### src/rtl/xosera_bus_master.sv
// xosera_bus_master: CPU-side initiator for the Xosera 8-bit register bus.
// Splits one 16-bit request into timed even/odd byte strobes.
module xosera_bus_master #(
  parameter int unsigned CS_CYCLES  = 4,
  parameter int unsigned GAP_CYCLES = 2
) (
  input  logic        clk,
  input  logic        reset_i,
  input  logic        req_valid_i,
  output logic        req_ready_o,
  input  logic        req_we_i,
  input  logic [3:0]  req_reg_i,
  input  logic [1:0]  req_be_i,
  input  logic [15:0] req_wdata_i,
  output logic        resp_valid_o,
  output logic [15:0] resp_rdata_o,
  output logic        bus_cs_n_o,
  output logic        bus_rd_nwr_o,
  output logic [3:0]  bus_reg_num_o,
  output logic        bus_bytesel_o,
  output logic [7:0]  bus_data_o,
  input  logic [7:0]  bus_data_i
);

  localparam int unsigned MAXC =
    (CS_CYCLES > GAP_CYCLES) ? CS_CYCLES : GAP_CYCLES;
  localparam int unsigned CW =
    (MAXC > 1) ? $clog2(MAXC) : 1;

  typedef enum logic [2:0] {
    IDLE,
    SETUP,
    STROBE,
    HOLD,
    RESP
  } state_t;

  state_t          state;
  state_t          state_n;
  logic [CW-1:0]   cnt;
  logic [CW-1:0]   cnt_n;
  logic            odd_q;
  logic            odd_n;

  logic            we_q;
  logic [3:0]      reg_q;
  logic [15:0]     wdata_q;
  logic            two_q;

  logic            accept;

  logic            cs_n_d;
  logic            rd_nwr_d;
  logic [3:0]      reg_d;
  logic            bsel_d;
  logic [7:0]      data_d;
  logic            resp_d;
  logic [15:0]     rdata_d;

  assign req_ready_o = (state == IDLE);
  assign accept      = req_valid_i && req_ready_o;

  // State, dwell counter and current-byte flag
  always_ff @(posedge clk) begin
    if (reset_i) begin
      state <= IDLE;
      cnt   <= '0;
      odd_q <= 1'b0;
    end else begin
      state <= state_n;
      cnt   <= cnt_n;
      odd_q <= odd_n;
    end
  end

  // Request capture; only updated on accept so a held
  // valid cannot disturb a transaction in flight
  always_ff @(posedge clk) begin
    if (reset_i) begin
      we_q    <= 1'b0;
      reg_q   <= 4'h0;
      wdata_q <= 16'h0;
      two_q   <= 1'b0;
    end else if (accept) begin
      we_q    <= req_we_i;
      reg_q   <= req_reg_i;
      wdata_q <= req_wdata_i;
      two_q   <= &req_be_i;
    end
  end

  // Next-state: counter reloads on every state entry
  always_comb begin
    state_n = state;
    cnt_n   = cnt;
    odd_n   = odd_q;
    unique case (state)
      IDLE: begin
        if (accept) begin
          odd_n = ~req_be_i[1];
          if (req_be_i == 2'b00) begin
            state_n = RESP;
          end else begin
            state_n = SETUP;
          end
        end
      end
      SETUP: begin
        state_n = STROBE;
        cnt_n   = CW'(CS_CYCLES - 1);
      end
      STROBE: begin
        if (cnt == '0) begin
          state_n = HOLD;
          cnt_n   = CW'(GAP_CYCLES - 1);
        end else begin
          cnt_n = cnt - CW'(1);
        end
      end
      HOLD: begin
        if (cnt == '0) begin
          if (!odd_q && two_q) begin
            state_n = SETUP;
            odd_n   = 1'b1;
          end else begin
            state_n = RESP;
          end
        end else begin
          cnt_n = cnt - CW'(1);
        end
      end
      RESP: begin
        state_n = IDLE;
      end
      default: begin
        state_n = IDLE;
      end
    endcase
  end

  // Output decode; read byte is captured on the edge
  // where the strobe is about to release
  always_comb begin
    cs_n_d   = 1'b1;
    rd_nwr_d = bus_rd_nwr_o;
    reg_d    = bus_reg_num_o;
    bsel_d   = bus_bytesel_o;
    data_d   = bus_data_o;
    resp_d   = 1'b0;
    rdata_d  = resp_rdata_o;
    unique case (state)
      SETUP, STROBE, HOLD: begin
        cs_n_d   = (state != STROBE);
        rd_nwr_d = ~we_q;
        reg_d    = reg_q;
        bsel_d   = odd_q;
        if (!we_q) begin
          data_d = 8'h00;
        end else if (odd_q) begin
          data_d = wdata_q[7:0];
        end else begin
          data_d = wdata_q[15:8];
        end
      end
      RESP: begin
        resp_d = 1'b1;
      end
      default: begin
      end
    endcase
    if (accept) begin
      rdata_d = 16'h0;
    end else if (bus_rd_nwr_o && !bus_cs_n_o && cs_n_d) begin
      if (bus_bytesel_o) begin
        rdata_d[7:0] = bus_data_i;
      end else begin
        rdata_d[15:8] = bus_data_i;
      end
    end
  end

  // Registered bus and response outputs
  always_ff @(posedge clk) begin
    if (reset_i) begin
      bus_cs_n_o    <= 1'b1;
      bus_rd_nwr_o  <= 1'b1;
      bus_reg_num_o <= 4'h0;
      bus_bytesel_o <= 1'b0;
      bus_data_o    <= 8'h00;
      resp_valid_o  <= 1'b0;
      resp_rdata_o  <= 16'h0;
    end else begin
      bus_cs_n_o    <= cs_n_d;
      bus_rd_nwr_o  <= rd_nwr_d;
      bus_reg_num_o <= reg_d;
      bus_bytesel_o <= bsel_d;
      bus_data_o    <= data_d;
      resp_valid_o  <= resp_d;
      resp_rdata_o  <= rdata_d;
    end
  end

endmodule

### config.mk
export PLATFORM = ihp-sg13g2
export DESIGN_NAME = xosera_bus_master
export DESIGN_NICKNAME = d
export VERILOG_FILES = /design/src/rtl/xosera_bus_master.sv
export SDC_FILE = /design/constraint.sdc
export NUM_CORES = 1
export LEC_CHECK = 0
export BUFFER_PORTS_ARGS = -buffer_cell sg13g2_buf_2
export CAP_MARGIN = 20
export CORE_MARGIN = 17
export CORE_UTILIZATION = 40
export DETAILED_ROUTE_END_ITERATION = 12
export PLACE_DENSITY = 0.77
export SLEW_MARGIN = 10
export SYNTH_ARGS = -nofsm -noshare
export SYNTH_HDL_FRONTEND = slang
export SYNTH_SLANG_ARGS = --single-unit
### constraint.sdc
create_clock -name clk -period 0.99 [get_ports clk]
set_input_delay 0.1485 -clock clk [delete_from_list [all_inputs] [get_ports clk]]
set_output_delay 0.1485 -clock clk [all_outputs]
set_load 0.01 [all_outputs]
### Word level (Yosys, flattened, before mapping)

Index checks and enable logic that the tools add are counted.
Widths: inputs -> output; s select.

| operators by class | value |
|---|---|
| $add $sub $neg | 1 |
| multiply operators | 0 |
| divide/modulo/power cells | 0 |
| $lt $le $gt $ge | 0 |
| equal/unequal tests | 10 |
| shifts and indexed selects | 0 |
| muxes and demuxes | 17 |
| bitwise gates (word level) | 3 |
| reduce and logical (&&, ||, !) cells | 19 |

Operators by type and width:

| operator | count |
|---|---|
| $mux 8 | 2 |
| $mux 3 | 5 |
| $pmux 3 s4 | 1 |
| $ne 2x2->1 const B | 4 |
| $reduce_and 2->1 | 4 |
| $eq 3x2->1 const B | 2 |
| $pmux 2 s3 | 1 |
| $mux 1 | 5 |
| $logic_and 1x1->1 | 4 |
| $logic_not 2->1 | 2 |
| $mux 2 | 2 |
| $reduce_and 4->1 | 1 |
| $eq 3x1->1 const B | 1 |
| $eq 3x3->1 const B | 1 |
| $logic_not 3->1 | 1 |
| $ne 3x2->1 const B | 1 |
| $not 1->1 | 3 |
| $reduce_and 3->1 | 1 |
| $reduce_bool 3->1 | 1 |
| $reduce_or 3->1 | 1 |
| $logic_not 1->1 | 2 |
| $ne 2x1->1 const B | 1 |
| $pmux 1 s2 | 1 |
| $reduce_bool 2->1 | 1 |
| other kinds (2) | 2 |

| word-level totals | value |
|---|---|
| register bits after elaboration | 60 |
| latch bits | 0 |
| memory bits (writable) | 0 |
| memory bits (read-only) | 0 |
| bits of input ports | 34 |
| logic and storage cells | 65 |
| memories | 0 |

### Depth between registers and ports, before layout

Gate-level depths: netlist (run 1).

| logic depth | value |
|---|---|
| depth after elaboration | 5 |
| depth in mapped cells | 7 |

### Worst setup path before layout (run 1)

OpenSTA, ideal clock, no wires.

| timing path | value |
|---|---|
| path kind | register to register |
| start point | reg state[0] |
| end point | reg resp_rdata_o[10] |
| arrival time | 0.959 ns |
| slack | -0.091 ns |
| stages on the path, launching flop included | 6 |
| path buffers | 1 |
| path through | dfrbpq_1 > buf_16 > nor2_2 > and2_1 > nor4_2 > mux2_1 |

| on the way | value |
|---|---|
| longest elaborated chain between the ends | 5 |

Ends and longest elaborated chain:

| element | RTL line | source |
|---|---|---|
| start: declaration | 38 | `state_t state;` |
| start signal: assignment | 70 | `state <= state_n;` |
| $eq 3x1->1 / $eq 3x2->1 (equally long branches) | 151 | `unique case (state)` |
| $reduce_or 3->1 | 151 |  |
| $mux 1 | 151 |  |
| $logic_and 1x1->1 | 173 | `end else if (bus_rd_nwr_o && !bus_cs_n_o && cs_n_d) begin` |
| $reduce_and 2->1 (no source line) | n/a |  |
| end signal: assignment | 199 | `resp_rdata_o <= rdata_d;` |
| end: declaration | 16 | `output logic [15:0] resp_rdata_o,` |

Parallel ways exist; a longest one is shown, timed or not.
A chain may end at the register's enable or synchronous reset.

### Worst setup path in the final report (run 1)

| timing path | value |
|---|---|
| start point | reg state[2] |
| end point | out req_ready_o |

| on the way | value |
|---|---|
| longest elaborated chain between the ends | 1 |

Ends and longest elaborated chain:

| element | RTL line | source |
|---|---|---|
| $logic_not 3->1 | 60 | `assign req_ready_o = (state == IDLE);` |
| end: declaration | 10 | `output logic req_ready_o,` |

Every way passes these cells.

==> results.json, run 1 <==
{
  "status": "finished, violations left",
  "failed_checks": "fanout limit, setup timing",
  "routed-wl-metal3_um": 4571,
  "vias_per_cell": 4.978,
  "slew_headroom_pct": 89.70,
  "synth_top_area_cell": "dfrbpq_1",
  "arrival_ps": 850,
  "metal4WireLength_um": 112,
  "avgSynthCellArea_um2": 17.68,
  "routedWlPerCell_um": 21.84,
  "drt_iter0_markers": 160,
  "ios": 67,
  "path_clk_slew_ps": 30,
  "cp_max_fo": 3,
  "ctsLongestPathBuffers": 2,
  "drive_above_1_share_pct": 32.09,
  "period_minus_slack_ps": 994.7,
  "clockRootBuffer": "buf_4",
  "routabilityCongestion": 0.5115,
  "coreArea_um2": 12420,
  "worstHoldPathType": "input pin to flop",
  "gr-total-overflow": 0,
  "rsz0062_at_grt": "true",
  "slowest_stage": "dfrbpq_2",
  "crit_top_cell": "buf_2",
  "cp.required_ps": 840,
  "hold_viol": 0,
  "ir_worst_vdd_v": 0.02460,
  "netlist_top_cells_area": "dfrbpq_1 57%, nand2_1 10%, a21oi_1 6.5%",
  "period_share_pct": 100.5,
  "yosysUniqueCellTypes": 30,
  "diodes": 0,
  "critPathTopFamily": "buffers and inverters",
  "num_vias": 2529,
  "grt_pass1_vias": 2650,
  "ys_seq_area_share_pct": 56.92,
  "final_core_util_pct": 63.31,
  "synth_top_area_share_pct": 56.92,
  "powerDensity_nw_per_um2": 937.8,
  "grt_use_total_pct": 6.761,
  "path_cells": "nor3_2 > buf_2 > buf_2",
  "crit_type": "flop to output pin",
  "cts_sinks": 60,
  "cp_num_buf_inv": 2,
  "cts_buffers": 17,
  "wl_metal2_um": 6412,
  "hpwl_um": 7710,
  "finalInstanceArea_um2": 7862,
  "synth_area_um2": 5164,
  "final_nets": 529,
  "p_leak_uw": 0.3545,
  "portBuffers": 66,
  "grt_pass1_wl_um": 16610,
  "cap_viol_max_count": 0,
  "first_pass_iters": 4,
  "initial_core_util_pct": 41.58,
  "dieWidth_um": 147.6,
  "drv_slew": 0,
  "postPlaceCellArea_um2": 6327,
  "synth_seq_cells": 60,
  "drv_fanout": 1,
  "cts_tree": "built",
  "clk_latency_ps": 330,
  "post-route-drc-count": 0,
  "antenna_found_initial": 0,
  "slowest_delay_ps": 190,
  "tapCellCount": 0,
  "ys.flop_type": "dfrbpq_1",
  "die_area_um2": 21790,
  "synth.most_common_cell": "nand2_1",
  "syn_to_final_growth_pct": 52.25,
  "worst_setup_path_end_kind": "output pin",
  "fin_ws_ps": -4.658,
  "yosys_warnings": 1,
  "critical_path.startpoint_type": "flop",
  "tightest_slew_ps": 258.3,
  "dieHeight_um": 147.6,
  "ant_nets": 0,
  "cts_htree_levels": 4,
  "netlist_top_cells_count": "72 x nand2_1, 60 x dfrbpq_1, 37 x a21oi_1",
  "fin_skew_ps": 4.787,
  "max_freq_mhz": 1005,
  "grt_max_degree": 17,
  "rows": 29,
  "timing.final.setup_violations": 1,
  "syn_inst": 292,
  "wirelength_um": 11100
}
-- per-layer routing --
layer	up-vias	share of wire (%)	global-route usage [%]
Metal5	-	0	0
Metal4	0	1.0	0
Metal3	27	41	10.28
Metal2	1115	58	17.62
Metal1	1387	-	-
-- placed cells by master, fill, tap and decap left out, types with 18 or more instances in the layout --
cell type	count
a21oi_1	20
a21oi_2	18
and2_1	20
buf_1	38
buf_2	73
buf_8	25
dfrbpq_1	57
dlygate4sd3_1	29
nand2_1	47
nand2_2	25
tiehi	60
-- repair_timing --
action / CTS / global route
setup buffers: 3 / 9
hold endpoints to repair: 24 / 5
setup endpoints to repair: 7 / 52
gates resized for setup: 3 / 78
hold buffers: 24 / 5
pin swaps: 2 / 36
-- cell type report --
cell class | instances | area [um2]
clock inverters | 4 | 21.77
flip-flops and latches | 60 | 2945
inverters | 3 | 16.33
fillers | 588 | 4556
multi-input cells | 206 | 2143
tie cells | 60 | 435.5
clock buffers | 28 | 471.7
repair buffers | 147 | 1829
-- per-stage QoR --
step                setup slack [ps]  hold WS [ps]  std cells  TNS, ps  total power (uW)
floorplan                     -64.99         234.8        351   -520.0              4427
global placement               53.38         274.4        435        0              4747
detailed placement            0.5940         281.3        435        0              4777
CTS                           -27.38        0.2658        494   -27.38              6936
global route                  -82.44         10.18        508    -1545              7673
finish                        -4.658         12.75        508   -4.658              7373
-- tightest hold or removal path, delay by kind of cell --
| kind | cells | cell delay (ps) |
|---|---|---|
| buffers and inverters | 1 | 70 |
| AO/OA/AOI/OAI | 1 | 50 |
| AND/OR/NAND/NOR | 1 | 40 |
-- worst paths after layout --
| kind | from | to | slack [ps] | cells past startpoint |
|---|---|---|---|---|
| max | state[2]$_SDFFE_PP0P_ | req_ready_o | -5 | 3 |
| min | bus_data_i[6] | resp_rdata_o[6]$_SDFFE_PP0P_ | 10 | 3 |
| max reg2reg | state[2]$_SDFFE_PP0P_ | wdata_q[0]$_SDFFE_PP0P_ | 10 | 7 |
| min reg2reg | resp_rdata_o[3]$_SDFFE_PP0P_ | resp_rdata_o[3]$_SDFFE_PP0P_ | 290 | 2 |
-- report_power, final --
part           switching, uW  internal [uW]
registers               84.1           3570
logic                    748            903
clock network            714           1350
-- flip-flops by register name (all words and copies together) (netlist names) --
name / count
bus_bytesel_o: 1
bus_cs_n_o: 1
bus_data_o: 8
bus_rd_nwr_o: 1
bus_reg_num_o: 4
cnt: 2
odd_q: 1
reg_q: 4
resp_rdata_o: 16
resp_valid_o: 1
state: 3
two_q: 1
wdata_q: 16
we_q: 1
-- kinds of logic (layout without fill, tap and decap cells) --
logic type | Yosys count | count (layout) | synth area share [%]
buf+inv | 25 | 182 | 5.235
mux | 17 | 17 | 5.973
other cells | 1 | 60 | 0.1406
flops | 60 | 60 | 56.92
compound gates | 53 | 53 | 9.767
simple gates | 136 | 136 | 21.96
No activity file was read; power rests on OpenSTA's default activity.
==> run 2: changes to the inputs <==
--- a/config.mk
+++ b/config.mk
@@ -5,6 +5,7 @@
 export SDC_FILE = /design/constraint.sdc
 export NUM_CORES = 1
 export LEC_CHECK = 0
+export ABC_AREA = 1
 export BUFFER_PORTS_ARGS = -buffer_cell sg13g2_buf_2
 export CAP_MARGIN = 20
 export CORE_MARGIN = 17
@@ -15,3 +16,4 @@
 export SYNTH_ARGS = -nofsm -noshare
 export SYNTH_HDL_FRONTEND = slang
 export SYNTH_SLANG_ARGS = --single-unit
+export TNS_END_PERCENT = 10
==> results.json, run 2 <==
{
  "grt_use_total_pct": 6.136,
  "reg2reg_slack_ps": -50,
  "cp_num_buf_inv": 3,
  "grt_pass1_wl_um": 14570,
  "drive_above_1_share_pct": 24.63,
  "dp_slack_ps": -35.55,
  "synth.most_common_cell": "dfrbpq_1",
  "worst_setup_path_end_kind": "output pin",
  "max_freq_mhz": 947.4,
  "final_nets": 511,
  "clockRootBuffer": "buf_4",
  "critical_path.startpoint_type": "flop",
  "final_core_util_pct": 58.44,
  "syn_inst": 298,
  "final_common_cell": "buf_2",
  "crit_type": "flop to output pin",
  "crit_top_cell": "buf_8",
  "routedWlPerCell_um": 19.89,
  "ant_nets": 0,
  "netlist_top_cells_area": "dfrbpq_1 59%, a21oi_1 9.9%, o21ai_1 9.9%",
  "ctsLongestPathBuffers": 2,
  "grt_pass1_vias": 2367,
  "slowest_delay_ps": 200,
  "period_minus_slack_ps": 1055,
  "cap_viol_max_count": 0,
  "drv_fanout": 1,
  "ys_seq_area_share_pct": 59.43,
  "drv_slew": 0,
  "path_clk_slew_ps": 30,
  "n_fill_cell": 655,
  "clk_latency_ps": 330,
  "r2r_cells": 9,
  "cp.required_ps": 840,
  "antenna_found_initial": 0,
  "routabilityCongestion": 0.5294,
  "arrival_ps": 910,
  "r2r-start": "state[0]$_SDFFE_PP0P_",
  "synth_seq_cells": 60,
  "post-route-drc-count": 0,
  "rsz0062_at_grt": "true",
  "yosysUniqueCellTypes": 23,
  "diodes": 0,
  "slowest_stage": "dfrbpq_2",
  "status": "finished, violations left",
  "critPathTopFamily": "flip-flops",
  "powerDensity_nw_per_um2": 1204,
  "vias_per_cell": 4.956,
  "syn_to_final_growth_pct": 38.66,
  "num_vias": 2374,
  "synth_area_um2": 4946,
  "cts_htree_levels": 4,
  "min_path_cells": 2,
  "place_inst": 436,
  "postPlaceCellArea_um2": 6022,
  "wirelength_um": 9525,
  "ios": 67,
  "synth_top_area_cell": "dfrbpq_1",
  "top_regs": "resp_rdata_o: 16 flops, wdata_q: 16 flops, bus_data_o: 8 flops",
  "synth_top_area_share_pct": 59.43,
  "slew_headroom_pct": 92.50,
  "worstHoldStart": "reset_i",
  "die_area_um2": 21080,
  "r2r-end": "state[0]$_SDFFE_PP0P_",
  "grt_max_degree": 17,
  "fin_cells": 479,
  "cts_buffers": 17,
  "portBuffers": 66,
  "period_share_pct": 106.6,
  "rows": 28,
  "fin_skew_ps": 3.941,
  "avgSynthCellArea_um2": 16.60,
  "fin_ws_ps": -65.48,
  "hpwl_um": 7301,
  "initial_core_util_pct": 42.15,
  "dieHeight_um": 145.2,
  "ir_worst_vdd_v": 0.008266,
  "p_leak_uw": 0.3424,
  "min_to": "cnt[1]$_SDFFE_PP0P_",
  "timing.final.setup_violations": 9,
  "cts_tree": "built",
  "gr-total-overflow": 0,
  "yosys_warnings": 1,
  "hold_viol": 0,
  "tapCellCount": 0,
  "failed_checks": "fanout limit, setup timing",
  "coreArea_um2": 11740,
  "finalInstanceArea_um2": 6858,
  "worstHoldPathType": "input pin to flop",
  "final_cell_mix": "71 x buf_2, 60 x tiehi, 58 x dfrbpq_1",
  "path_cells": "nor2_2 > nand2_2 > buf_8 > inv_8 > buf_8",
  "dieWidth_um": 145.2,
  "tns_ps": -195.3,
  "tightest_slew_ps": 188.1,
  "cts_sinks": 60,
  "netlist_top_cells_count": "60 x dfrbpq_1, 54 x a21oi_1, 54 x o21ai_1",
  "ys.flop_type": "dfrbpq_1",
  "first_pass_iters": 4,
  "cp_max_fo": 3,
  "drt_iter0_markers": 188
}
==> run 2: cell families after synthesis <==
logic type             share of synthesized area, %
other                                        0.1467
DFF                                           59.43
and+or+nand+nor                               10.79
buffers and inverters                         9.831
AOI/OAI and AO/OA                             19.81
==> run 2: what timing repair did <==
item / 4_1_cts / 5_1_grt
setup endpoints to repair: 21 / 46
cloned: 0 / 0
hold buffers: 8 / 1
setup buffers: 6 / 7
pin swaps: 2 / 6
hold endpoints to repair: 8 / 1
resized for setup: 10 / 22
==> run 2: metrics by stage <==
stage                     power [uW]  hold WS [ps]
final                           8259         19.02
after global routing            8659         6.905
after CTS                       7977         10.46
after detailed placement        5901         277.9
after global placement          5834         272.9
after floorplan                 5284         207.2
==> run 2: worst reg2reg max path, stage delays in order (launching register included) <==
cell and delay (ps):
dfrbpq_2 200, nor2_2 100, nand2_2 100, buf_8 100
buf_1 90, nor2_2 90, nor2_2 60, inv_1 60
nor3_1 40, nor2_1 70
==> run 2: worst max-delay path by stage <==
stage / start / to / slack, ps / cells past startpoint
after floorplan: state[0]$_SDFFE_PP0P_ / resp_rdata_o[10]$_SDFFE_PP0P_ / 60 / 8
after global placement: state[0]$_SDFFE_PP0P_ / wdata_q[5]$_SDFFE_PP0P_ / 10 / 7
after detailed placement: state[0]$_SDFFE_PP0P_ / wdata_q[5]$_SDFFE_PP0P_ / -40 / 7
after CTS: state[1]$_SDFFE_PP0P_ / req_ready_o / -40 / 5
after global routing: state[0]$_SDFFE_PP0P_ / req_ready_o / -120 / 5
final: state[0]$_SDFFE_PP0P_ / req_ready_o / -70 / 5
==> run 2: layer usage <==
layer | share of wire [%] | up-vias | wire (um) | GRT usage, %
Metal1 | - | 1322 | - | -
Metal2 | 54 | 1002 | 5158 | 15.61
Metal3 | 43 | 50 | 4095 | 9.660
Metal4 | 2.8 | 0 | 271 | 0
Metal5 | 0 | - | 0 | 0
==> run 2: report_power, final <==
group	switching [uW]	internal (uW)	total, uW
combinational	1140	1030	2170
sequential	185	4020	4210
clock	660	1230	1890
==> run 2: final cells by class <==
cell class	count	area, um2	share of cell area, %
Clock buffer	17	391.9	5.714
Clock inverter	4	21.77	0.3175
Inverter	48	283.0	4.127
Multi-Input combinational cell	173	1531	22.33
Sequential cell	60	2943	42.91
Tie cell	60	435.5	6.349
Timing Repair Buffer	117	1252	18.25
==> run 3: changes to the inputs <==
==> constraint.sdc (replaced) <==
create_clock -name clk -period 0.99 [get_ports clk]
set_input_delay 0.0495 -clock clk [delete_from_list [all_inputs] [get_ports clk]]
set_output_delay 0.0495 -clock clk [all_outputs]
set_load 0.01 [all_outputs]
==> results.json, run 3 (synthesis gave the netlist of run 2 again) <==
{
  "cts_sinks": 60,
  "drv_fanout": 1,
  "tightest_slew_ps": 186.9,
  "initial_core_util_pct": 42.15,
  "critical_path.startpoint_type": "flop",
  "path_cells": "inv_2 > nand2_2 > nor2b_2 > nor2_2 > buf_8 > o21ai_1 > a21oi_2",
  "final_cell_mix": "72 x buf_2, 60 x tiehi, 59 x dfrbpq_1",
  "drv_slew": 0,
  "p_leak_uw": 0.3341,
  "diodes": 0,
  "timing.final.setup_violations": 1,
  "status": "finished, violations left",
  "final_core_util_pct": 61.16,
  "final_common_cell": "buf_2",
  "crit_type": "flop to flop",
  "cts_tree": "built",
  "fin_ws_ps": -1.283,
  "hold-worst-slack_ps": 71.54,
  "gr-total-overflow": 0,
  "ctsLongestPathBuffers": 2,
  "rows": 28,
  "rsz0062_at_grt": "true",
  "final_nets": 536,
  "slowest_delay_ps": 220,
  "slew_headroom_pct": 92.55,
  "max_freq_mhz": 1009,
  "hold_viol": 0,
  "slowest_stage": "dfrbpq_1",
  "ir_worst_vdd_v": 0.01917,
  "grt_max_degree": 17,
  "routed-wl-metal3_um": 4271,
  "grt_pass1_vias": 2514,
  "post-route-drc-count": 0,
  "cap_viol_max_count": 0,
  "die_area_um2": 21080,
  "clockRootBuffer": "buf_4",
  "ios": 67,
  "tapCellCount": 0,
  "dieWidth_um": 145.2,
  "arrival_ps": 1190,
  "period_share_pct": 100.1,
  "hpwl_um": 7590,
  "ant_nets": 0,
  "failed_checks": "fanout limit, setup timing",
  "vias_per_cell": 4.976,
  "wirelength_um": 10070,
  "grt_use_total_pct": 6.686,
  "clk_latency_ps": 330,
  "dieHeight_um": 145.2,
  "wl_metal2_um": 5665,
  "coreArea_um2": 11740,
  "num_vias": 2508,
  "portBuffers": 66,
  "first_pass_iters": 4,
  "top_regs": "resp_rdata_o: 16 flops, wdata_q: 16 flops, bus_data_o: 8 flops",
  "cp_max_fo": 8,
  "cp.required_ps": 1190,
  "worstHoldPathType": "input pin to flop",
  "drt_iter0_markers": 164,
  "antenna_found_initial": 0,
  "cts_htree_levels": 4,
  "path_clk_slew_ps": 30,
  "worst_setup_path_end_kind": "flop",
  "routedWlPerCell_um": 19.99,
  "metal4WireLength_um": 136,
  "period_minus_slack_ps": 991.3,
  "syn_to_final_growth_pct": 45.12,
  "drive_above_1_share_pct": 22.42,
  "grt_pass1_wl_um": 15950,
  "powerDensity_nw_per_um2": 1134,
  "routabilityCongestion": 0.5290,
  "cts_buffers": 17,
  "fin_skew_ps": 3.259
}
==> run 3: layer usage <==
metal / vias up / share of wire (%) / global-route usage [%]
Metal1: 1373 / - / -
Metal5: - / 0 / 0
Metal2: 1094 / 56 / 17.78
Metal3: 41 / 42 / 9.939
Metal4: 0 / 1.4 / 0
==> run 3: final timing paths <==
kind,end,startpoint,cells after the start,slack [ps]
worst max register to register,resp_rdata_o[8]$_SDFFE_PP0P_,state[2]$_SDFFE_PP0P_,7,-1
worst min-delay path,state[2]$_SDFFE_PP0P_,req_valid_i,5,70
worst min register to register,resp_rdata_o[2]$_SDFFE_PP0P_,resp_rdata_o[2]$_SDFFE_PP0P_,2,290
worst max-delay path,resp_rdata_o[8]$_SDFFE_PP0P_,state[2]$_SDFFE_PP0P_,7,-1
==> run 3: timing repair <==
| item | in CTS | in global routing |
|---|---|---|
| gates resized for setup | 0 | 24 |
| setup buffers | 2 | 11 |
| hold endpoints to repair | 42 | 0 |
| pin swaps | 0 | 5 |
| hold buffers | 33 | 0 |
| endpoints found under the setup margin | 5 | 40 |
==> run 3: metrics by stage <==
stage	total power (uW)	cells	setup slack [ps]	instance area [um2]	setup TNS, ps
after floorplan	5284	357	58.36	5374	0
after global placement	5808	437	21.63	6007	0
after detailed placement	5895	437	-46.96	6007	-135.6
after CTS	7898	493	0.2479	6976	0
after global routing	8548	504	-53.20	7178	-288.2
final	8138	504	-1.283	7178	-1.283
==> run 3: report_power, final <==
group	total (uW)	internal (uW)	switching, uW
clock	1900	1230	672
sequential	4190	4020	177
combinational	2050	943	1100
==> run 3: worst max-delay path, delay by kind of cell (launching register included) <==
kind	cells	cell delay (ps)
AND/OR/NAND/NOR	3	290
flip-flops	1	220
buffers and inverters	2	190
AO/OA/AOI/OAI	2	170
==> run 3: cell type report <==
cell class	instances	area [um2]
fill	608	4558
sequential	60	2941
timing repair buffer	142	1580
multi-input combinational	173	1537
tie	60	435.5
clock buffer	17	391.9
inverter	48	270.3
clock inverter	4	21.77
